File: config.mk
export PLATFORM = ihp-sg13g2
export DESIGN_NAME = lifo_arbiter_flat
export DESIGN_NICKNAME = d
export VERILOG_FILES = /design/src/rtl/lifo_arbiter_if.sv /design/src/rtl/lifo_arbiter.sv /design/src/flat_wrapper.sv
export SDC_FILE = /design/constraint.sdc
export NUM_CORES = 1
export LEC_CHECK = 0
export BUFFER_PORTS_ARGS = -buffer_cell sg13g2_buf_2
export CORE_MARGIN = 24
export CORE_UTILIZATION = 48
export CTS_BUF_LIST = sg13g2_buf_16
export CTS_CLUSTER_DIAMETER = 60
export CTS_CLUSTER_SIZE = 7
export DETAILED_ROUTE_END_ITERATION = 8
export PLACE_DENSITY = 0.9
export SLEW_MARGIN = 30
export SYNTH_ARGS = -nofsm -noshare
export SYNTH_HDL_FRONTEND = slang
export SYNTH_SLANG_ARGS = --single-unit
export TNS_END_PERCENT = 1
File: constraint.sdc
create_clock -name clk -period 1 [get_ports clk]
set_input_delay 0.15 -clock clk [delete_from_list [all_inputs] [get_ports clk]]
set_output_delay 0.15 -clock clk [all_outputs]
set_load 0.02 [all_outputs]
File: src/rtl/lifo_arbiter_if.sv
// Requester and LIFO-side signal bundle for lifo_arbiter.
// slave = arbiter view, master = requesters plus LIFO (environment) view.
interface lifo_arbiter_if #(
  parameter int unsigned NREQ = 2,
  parameter int unsigned DW   = 8
);
  logic [NREQ-1:0]    req_valid;
  logic [NREQ-1:0]    req_op;
  logic [NREQ*DW-1:0] req_data;
  logic [NREQ-1:0]    req_ready;
  logic [NREQ-1:0]    rsp_valid;
  logic [DW-1:0]      rsp_data;
  logic               rsp_err;
  logic               lifo_push;
  logic               lifo_pop;
  logic [DW-1:0]      lifo_din;
  logic [DW-1:0]      lifo_dout;
  logic               lifo_full;
  logic               lifo_empty;
  logic               lifo_error;

  modport slave (
    input  req_valid, req_op, req_data, lifo_dout, lifo_full, lifo_empty, lifo_error,
    output req_ready, rsp_valid, rsp_data, rsp_err, lifo_push, lifo_pop, lifo_din
  );

  modport master (
    output req_valid, req_op, req_data, lifo_dout, lifo_full, lifo_empty, lifo_error,
    input  req_ready, rsp_valid, rsp_data, rsp_err, lifo_push, lifo_pop, lifo_din
  );
endinterface

File: src/rtl/lifo_arbiter.sv
// Serialises NREQ push/pop requesters onto a single LIFO port, one transaction per 3 cycles.
// Define LIFO_ARB_PRIO_EN for fixed lowest-index priority; default is round-robin.
module lifo_arbiter #(
  parameter int unsigned NREQ = 2,
  parameter int unsigned DW   = 8
) (
  input  logic          clk,
  input  logic          rst,
  lifo_arbiter_if.slave bus
);
  localparam int unsigned IW = $clog2(NREQ);

  typedef enum logic [1:0] {
    S_IDLE  = 2'd0,
    S_ISSUE = 2'd1,
    S_CAPT  = 2'd2
  } state_t;

  state_t          r_state;
  state_t          w_state_nxt;
  logic [IW-1:0]   w_idx;
  logic [IW-1:0]   w_win;
  logic            w_any;
  logic            w_xfer;
  logic            w_push;
  logic            w_pop;
  logic            w_rej;
  logic [NREQ-1:0] w_ready;
  logic [IW-1:0]   r_win;
  logic            r_op;
  logic [DW-1:0]   r_data;
  logic            r_rej;
  logic            r_pop_ok;
  logic [NREQ-1:0] r_rsp_valid;
  logic [DW-1:0]   r_rsp_data;
  logic            r_rsp_err;
`ifndef LIFO_ARB_PRIO_EN
  logic [IW-1:0]   r_ptr;
`endif

  // Winner search: first valid requester starting at the pointer (or at 0 in priority mode)
  always_comb begin
    w_any = 1'b0;
    w_win = '0;
    w_idx = '0;
    for (int unsigned k = 0; k < NREQ; k++) begin
`ifdef LIFO_ARB_PRIO_EN
      w_idx = IW'(k);
`else
      w_idx = IW'((32'(r_ptr) + k) % NREQ);
`endif
      if (!w_any && bus.req_valid[w_idx]) begin
        w_any = 1'b1;
        w_win = w_idx;
      end
    end
  end

  always_ff @(posedge clk or negedge rst) begin
    if (!rst) r_state <= S_IDLE;
    else      r_state <= w_state_nxt;
  end

  always_comb begin
    w_state_nxt = r_state;
    w_xfer      = 1'b0;
    w_push      = 1'b0;
    w_pop       = 1'b0;
    w_rej       = 1'b0;
    w_ready     = '0;
    case (r_state)
      S_IDLE: begin
        if (w_any) begin
          w_ready[w_win] = 1'b1;
          w_xfer         = 1'b1;
          w_state_nxt    = S_ISSUE;
        end
      end
      S_ISSUE: begin
        if (!r_op) begin
          if (!bus.lifo_full) w_push = 1'b1;
          else                w_rej  = 1'b1;
        end else begin
          if (!bus.lifo_empty) w_pop = 1'b1;
          else                 w_rej = 1'b1;
        end
        w_state_nxt = S_CAPT;
      end
      S_CAPT:  w_state_nxt = S_IDLE;
      default: w_state_nxt = S_IDLE;
    endcase
  end

  // Transaction latch and registered response
  always_ff @(posedge clk or negedge rst) begin
    if (!rst) begin
      r_win       <= '0;
      r_op        <= 1'b0;
      r_data      <= '0;
      r_rej       <= 1'b0;
      r_pop_ok    <= 1'b0;
      r_rsp_valid <= '0;
      r_rsp_data  <= '0;
      r_rsp_err   <= 1'b0;
    end else begin
      if (w_xfer) begin
        r_win  <= w_win;
        r_op   <= bus.req_op[w_win];
        r_data <= bus.req_data[32'(w_win)*DW +: DW];
      end
      if (r_state == S_ISSUE) begin
        r_rej    <= w_rej;
        r_pop_ok <= w_pop;
      end
      r_rsp_valid <= '0;
      if (r_state == S_CAPT) begin
        r_rsp_valid[r_win] <= 1'b1;
        r_rsp_err          <= r_rej | bus.lifo_error;
        r_rsp_data         <= r_pop_ok ? bus.lifo_dout : '0;
      end
    end
  end

`ifndef LIFO_ARB_PRIO_EN
  always_ff @(posedge clk or negedge rst) begin
    if (!rst)        r_ptr <= '0;
    else if (w_xfer) r_ptr <= (32'(w_win) == NREQ - 1) ? '0 : w_win + IW'(1);
  end
`endif

  // Grant is masked by reset so the port is quiet while rst is low
  assign bus.req_ready = rst ? w_ready : '0;
  assign bus.lifo_push = w_push;
  assign bus.lifo_pop  = w_pop;
  assign bus.lifo_din  = w_push ? r_data : '0;
  assign bus.rsp_valid = r_rsp_valid;
  assign bus.rsp_data  = r_rsp_data;
  assign bus.rsp_err   = r_rsp_err;
endmodule

File: src/flat_wrapper.sv
// flat-port wrapper written by rule: the top's interface ports become plain ports
module lifo_arbiter_flat 
#(
  parameter int unsigned NREQ = 2,
  parameter int unsigned DW   = 8
)
  (clk, rst, bus_req_valid, bus_req_op, bus_req_data, bus_lifo_dout, bus_lifo_full, bus_lifo_empty, bus_lifo_error, bus_req_ready, bus_rsp_valid, bus_rsp_data, bus_rsp_err, bus_lifo_push, bus_lifo_pop, bus_lifo_din);
  lifo_arbiter_if #(.NREQ(NREQ), .DW(DW)) bus_i ();
  input  logic clk;
  input  logic rst;
  input wire logic [$bits(bus_i.req_valid)-1:0] bus_req_valid;
  input wire logic [$bits(bus_i.req_op)-1:0] bus_req_op;
  input wire logic [$bits(bus_i.req_data)-1:0] bus_req_data;
  input wire logic [$bits(bus_i.lifo_dout)-1:0] bus_lifo_dout;
  input wire logic [$bits(bus_i.lifo_full)-1:0] bus_lifo_full;
  input wire logic [$bits(bus_i.lifo_empty)-1:0] bus_lifo_empty;
  input wire logic [$bits(bus_i.lifo_error)-1:0] bus_lifo_error;
  output wire logic [$bits(bus_i.req_ready)-1:0] bus_req_ready;
  output wire logic [$bits(bus_i.rsp_valid)-1:0] bus_rsp_valid;
  output wire logic [$bits(bus_i.rsp_data)-1:0] bus_rsp_data;
  output wire logic [$bits(bus_i.rsp_err)-1:0] bus_rsp_err;
  output wire logic [$bits(bus_i.lifo_push)-1:0] bus_lifo_push;
  output wire logic [$bits(bus_i.lifo_pop)-1:0] bus_lifo_pop;
  output wire logic [$bits(bus_i.lifo_din)-1:0] bus_lifo_din;
  assign bus_i.req_valid = bus_req_valid;
  assign bus_i.req_op = bus_req_op;
  assign bus_i.req_data = bus_req_data;
  assign bus_i.lifo_dout = bus_lifo_dout;
  assign bus_i.lifo_full = bus_lifo_full;
  assign bus_i.lifo_empty = bus_lifo_empty;
  assign bus_i.lifo_error = bus_lifo_error;
  assign bus_req_ready = bus_i.req_ready;
  assign bus_rsp_valid = bus_i.rsp_valid;
  assign bus_rsp_data = bus_i.rsp_data;
  assign bus_rsp_err = bus_i.rsp_err;
  assign bus_lifo_push = bus_i.lifo_push;
  assign bus_lifo_pop = bus_i.lifo_pop;
  assign bus_lifo_din = bus_i.lifo_din;
  lifo_arbiter #(.NREQ(NREQ), .DW(DW)) u_core (.clk(clk), .rst(rst), .bus(bus_i));
endmodule
==> results of run 1 <==
## logic make-up (layout without fill, tap and decap cells)
group | count (synthesis) | in the layout | share of synthesized area [%]
flip-flops | 26 | 26 | 57.1
AO/OA/AOI/OAI | 21 | 21 | 8.70
buffers and inverters | 16 | 91 | 5.04
AND/OR/NAND/NOR | 71 | 71 | 29.2
## cells in the mapped netlist
master	number
nor3_1	3
a21oi_1	1
buf_1	6
nor2_1	7
dfrbpq_1	26
nand2b_1	3
or2_2	1
nor3_2	1
nand4_1	18
inv_1	6
o21ai_1	19
nand2_1	17
nand3_1	10
nand2b_2	1
buf_2	4
and2_1	9
and3_1	1
a21o_1	1
## where the power goes
part,total (mW),internal (mW),switching [mW]
Combinational,1.27,0.541,0.733
Sequential,2.23,2.06,0.163
Clock,1.02,0.734,0.288
Total,4.52,3.34,1.18
## layout by cell type, fill, tap and decap left out
cell / Yosys / final
a21o_1: 1 / 1
a21oi_1: 1 / 1
and2_1: 9 / 6
and2_2: 0 / 3
and3_1: 1 / 1
buf_1: 6 / 18
buf_16: 0 / 5
buf_2: 4 / 54
buf_8: 0 / 6
dfrbpq_1: 26 / 25
dfrbpq_2: 0 / 1
inv_1: 6 / 8
nand2_1: 17 / 17
nand2b_1: 3 / 2
nand2b_2: 1 / 2
nand3_1: 10 / 10
nand4_1: 18 / 18
nor2_1: 7 / 7
nor3_1: 3 / 2
nor3_2: 1 / 2
o21ai_1: 19 / 19
or2_2: 1 / 1
## per-stage QoR
step                power (mW)  hold WS, ps  worst slack, ps  setup TNS, ps  area (um^2)
floorplan                 2.92          247             91.4              0         2230
global placement          3.35          258              114              0         2810
detailed placement        3.41          263             54.8              0         2810
CTS                       4.50          193            -45.4           -301         3130
global route              4.77          197            -82.8           -740         3170
finish                    4.52          199            -24.4           -132         3170
## flip-flops by register name, indices dropped and copies added, names as in the netlist, 2 cells and up
signal	flops
u_core.bus.rsp_valid	2
u_core.r_data	8
u_core.bus.rsp_data	8
u_core.r_state	2
## worst min path at each step
stage | from | end | slack (ps)
2_1_floorplan | rst | u_core.bus.rsp_data[0] | 250
3_3_place_gp | u_core.r_win | u_core.bus.rsp_valid[0] | 260
3_5_place_dp | u_core.r_win | u_core.bus.rsp_valid[0] | 260
4_1_cts | bus_lifo_dout[2] | u_core.bus.rsp_data[2] | 190
5_1_grt | bus_lifo_dout[3] | u_core.bus.rsp_data[3] | 200
6_report | bus_lifo_dout[6] | u_core.bus.rsp_data[6] | 200
## critical path, cell delays in order (launching register included)
cell and delay, ps:
dfrbpq_2 190, nand2b_2 120, nor3_2 120, buf_8 120
and2_2 120, buf_8 80
## layer usage
metal / vias up / share of wire, % / track usage (%)
Metal2: 569 / 46 / 14.1
Metal3: 43 / 51 / 10.4
Metal4: 0 / 2.5 / 0
Metal5: - / 0 / 0
Metal1: 639 / - / -
## cell type report
class,instances,area [um^2]
Timing Repair Buffer,78,762
Inverter,6,32.7
Multi-Input combinational cell,92,864
Fill cell,208,1210
Sequential cell,26,1280
Clock inverter,2,10.9
Clock buffer,5,227
## what timing repair did
action / 4_1_cts / 5_1_grt
pin swaps: 3 / 1
setup buffers: 2 / 2
setup endpoints to repair: 9 / 15
gates resized for setup: 7 / 5
hold buffers: 0 / 0
==> key figures, run 1 <==
Run status
  • Status: finished with violations
  • Failing checks: negative setup slack

Route
  • DR DRC count: 0
  • Wire per inst: around 27 um
  • Vias per cell: 5.99
  • Iter 0 DRT Violations: 95
  • Wire length on Metal2: about 2600 um
  • DRT Pass-1 Iters: 4
  • Metal3 wire len: 2860 um
  • Total Routed Length: about 5600 um
  • Metal4 WL: 142 um
  • Vias: between 1000 and 1500
  • Final ANT Viol Nets: 0

Final layout
  • Post-Layout Cell Count: between 200 and 250
  • Area delta synth->final: 42.1%
  • Finished Core Util: slightly above 70%
  • Share of cells above drive strength 1: 35.4%
  • Final nets: 242
  • Ant diodes: 0

STA
  • Least-Margin Pin Slew: 225 ps
  • Tcrit/Tclk final: 102%
  • Setup Viol. Count Final: 8
  • Final Hold Viols: 0
  • FMAX: 976 MHz
  • Worst Skew: about 1 ps
  • Min Tclk post-route: 1020 ps
  • Max-fanout violation count: 0
  • Max-slew violations: 0
  • Relative slew margins: 91.0%
  • RSZ-0062 raised after global routing: true
  • Setup ws final: -24.4 ps

Global routing
  • Pin count of the biggest net entering global routing: 9
  • Remaining Overflow, GRT: 0
  • Number of global-route vias before repair: 1365
  • GRT Total Usage: approximately 6%
  • First-pass GRT wire length: roughly 9000 um
  • Antenna violations before repair: 0

Synth
  • Synth top area share: 57.1%
  • Distinct cells, synth: 18
  • Synth top area cells: dfrbpq_1 (57%), nand4_1 (8.8%), o21ai_1 (7.7%)
  • Synth Instances: between 100 and 150
  • Synth warnings: 1
  • Syn avg cell area: 16.7 um^2
  • Mapped Area: ~2200 um^2
  • Dominant cell type by area after synthesis: dfrbpq_1
  • Synth Register Bits: 26
  • Syn_nets: around 170
  • Sequential cell area fraction in the yosys report: between 50% and 60%

Worst setup path
  • CP max FO: 8
  • Crit. Startpoint: u_core.r_state[1]
  • Reg2reg path depth: 5
  • CP required: 850 ps
  • Critical path class: reg -> out
  • Critical Path End Type: output port
  • R2R setup slack: 60 ps
  • Critical Path End: bus_lifo_din[6]
  • Critical R2R Launch: u_core.r_state[1]
  • R2r endpoint: u_core.r_data[0]
  • Critical Path AT: roughly 870 ps
  • Startpoint Class: register

Floorplan
  • Die Ht: ~120 um
  • Rows: 17
  • Initial Util: 51.0%
  • TAP cells: 0
  • Total Die Area: about 13000 um^2
  • CORE AREA: between 4000 and 5000 um^2
  • DIE WIDTH: approximately 120 um
  • I/O pin count: 56

CTS
  • CTS tree: done
  • Clk root buf: buf_16
  • Worst-Skew Late Latency: ~130 ps
  • Worst-path clk slew: 20 ps
  • CTS max path bufs: 2
  • H-Tree Depth: 2
  • CTS Sinks: 26
  • CTS buffer count: 5

Power
  • VDD IR max: 8.49 mV
  • Leakage: 101 nW
  • PwrDens: 1430 nW/um^2

Placement
  • Routability cong.: roughly 0.59
  • DPL Wire Length: 4490 um
  • PortBufs: 55
  • Placed insts: a little under 200

Min path
  • WHS Path Cells: 3
  • Hold WC Path Type: in -> reg

Job
  • Max Cap Viol: 0
Power figures use the tool's default switching activity.
==> run 2, diff against run 1 <==
RECOVER_POWER = 25   (was not set)
==> run 2 against run 1 <==
The run still ends with negative setup slack unresolved. Largest power group unchanged. Maximum frequency increased by 0.43%. Setup slack better by 4.4 ps. Combinational power about the same. Critical path depth unchanged. Cell count unchanged. Global-route usage unchanged. Critical path type unchanged. Via count is 0.24% lower. Die area is the same. Clock skew about the same. First-iteration DRC count is 19% higher. Sequential cell count stayed put.
==> key figures, run 2 (synthesis results as in run 1) <==
Power
  • Switching part of the total: 26.2%
  • Seq pwr share: between 40 and 50%
  • VDD IR max: ~8.5 mV
  • Internal power: 3.33 mW
  • Total net switching power: 1.18 mW
  • Power share of the clock group: between 20% and 30%
  • PwrDens: about 1400 nW/um^2
  • Logic pwr share: 28.1%
  • Leakage: slightly above 100 nW

STA
  • Relative slew margins: between 90% and 100%
  • Min Tclk post-route: about 1000 ps
  • Hold slack final: approximately 200 ps
  • Max-slew violations: 0
  • Least-Margin Pin Slew: ~230 ps
  • Worst Skew: just over 1 ps
  • RSZ-0062 raised after global routing: true
  • Setup Viol. Count Final: 8
  • Max-fanout violation count: 0
  • FMAX: ~980 MHz
  • Final Hold Viols: 0
  • Tcrit/Tclk final: 102%
  • Setup ws final: -19.9 ps

Final layout
  • Ant diodes: 0
  • Share of cells above drive strength 1: about 34%
  • Commonest non-fill, non-tap cell in the layout: buf_2
  • Final nets: 242
  • Fill count: approximately 210
  • Most frequent cells in the layout: buf_2 (51), dfrbpq_1 (25), buf_1 (21)
  • Post-Layout Cell Count: roughly 210
  • Design area: 3170 um^2
  • Area delta synth->final: 41.9%

Placement
  • DPL Wire Length: 4490 um
  • PortBufs: 55
  • Routability cong.: between 0.5 and 0.6
  • Post-DP Area: approximately 2800 um^2
  • Placed insts: between 150 and 200

Worst setup path
  • Critical path class: reg -> out
  • Critical R2R Launch: u_core.r_state[1]
  • Critical Path AT: around 870 ps
  • Reg2reg path depth: 5
  • Critical Path End Type: output port
  • CP max FO: 8
  • R2r endpoint: u_core.r_data[0]
  • R2R setup slack: about 60 ps
  • Startpoint Class: register
  • CP required: 850 ps
  • Crit. Startpoint: u_core.r_state[1]

CTS
  • CTS max path bufs: 2
  • CTS buffer count: 5
  • H-Tree Depth: 2
  • Clk root buf: buf_16
  • CTS Sinks: 26
  • Worst-path clk slew: about 20 ps
  • CTS tree: done
  • Post-CTS Hold Fix Bufs: 0
  • Worst-Skew Late Latency: around 130 ps

Run status
  • Failing checks: negative setup slack
  • Status: finished with violations

Route
  • Vias: between 1000 and 1500
  • DRT Pass-1 Iters: 4
  • Final ANT Viol Nets: 0
  • DR DRC count: 0
  • Wire per inst: between 20 and 30 um
  • Metal4 WL: 141 um
  • Metal3 wire len: 2850 um
  • Wire length on Metal2: 2580 um
  • Total Routed Length: between 5000 and 6000 um
  • Vias per cell: about 6
  • Iter 0 DRT Violations: approximately 110

Global routing
  • Pin count of the biggest net entering global routing: 9
  • First-pass GRT wire length: approximately 9000 um
  • Remaining Overflow, GRT: 0
  • GRT Total Usage: 6.02%
  • Antenna violations before repair: 0
  • Number of global-route vias before repair: roughly 1400

Floorplan
  • DIE WIDTH: between 100 and 150 um
  • TAP cells: 0
  • Die Ht: between 100 and 150 um
  • CORE AREA: 4380 um^2
  • Rows: 17
  • I/O pin count: 56
  • Initial Util: about half
  • Total Die Area: around 13000 um^2

Min path
  • Hold Path Origin: bus_lifo_dout[6]
  • WHS Path Cells: 3
  • Worst Hold Endpoint: u_core.bus.rsp_data[6]
  • Hold WC Path Type: in -> reg

Job
  • Max Cap Viol: 0
[run 2: worst max-delay path by stage]
| stage | to | depth (start not counted) |
|---|---|---|
| floorplan | bus_lifo_din[0] | 3 |
| global placement | bus_lifo_din[5] | 5 |
| detailed placement | bus_lifo_din[4] | 5 |
| CTS | bus_lifo_din[4] | 5 |
| global route | bus_lifo_din[6] | 5 |
| finish | bus_lifo_din[6] | 5 |
[run 2: critical path: stages, from the launching register on]
cell and delay, ps:
dfrbpq_2 190, nand2b_2 120, nor3_2 120, buf_8 120, and2_2 120, buf_8 80
[run 2: through the flow]
step / util [%] / setup WS, ps / TNS (ps) / total power, mW
floorplan: - / 91.4 / 0 / 2.92
finish: 72.3 / -19.9 / -101 / 4.52
global route: 72.3 / -82.8 / -742 / 4.76
CTS: 71.5 / -45.4 / -301 / 4.50
global placement: 64.2 / 114 / 0 / 3.35
detailed placement: 64.2 / 54.8 / 0 / 3.41
[run 2: what timing repair did]
action | in CTS | in global routing
gates cloned | 0 | 0
gates resized for setup | 7 | 5
pin swaps | 3 | 1
setup buffers | 2 | 2
setup endpoints to repair | 9 | 15
[run 2: power groups by stage]
stage	clock, mW	combinational, mW	sequential (mW)
final	1.02	1.27	2.23
after global routing	1.08	1.42	2.26
after CTS	1.04	1.24	2.23
after detailed placement	0	1.18	2.24
after global placement	0	1.14	2.21
after floorplan	0	0.627	2.29
[run 2: layer usage]
metal	vias to the layer above	share of wire [%]	track usage, %
Metal1	639	-	-
Metal2	564	46	14.1
Metal3	45	51	10.4
Metal4	0	2.5	0
Metal5	-	0	0
[run 2: final cells by class]
cell class                 instances  area (um^2)  share of cell area [%]
sequential                        26         1280                    40.3
timing repair buffer              78          757                    23.9
clock buffer                       5          227                    7.16
multi-input combinational         92          864                    27.3
clock inverter                     2         10.9                   0.344
inverter                           6         32.7                    1.03
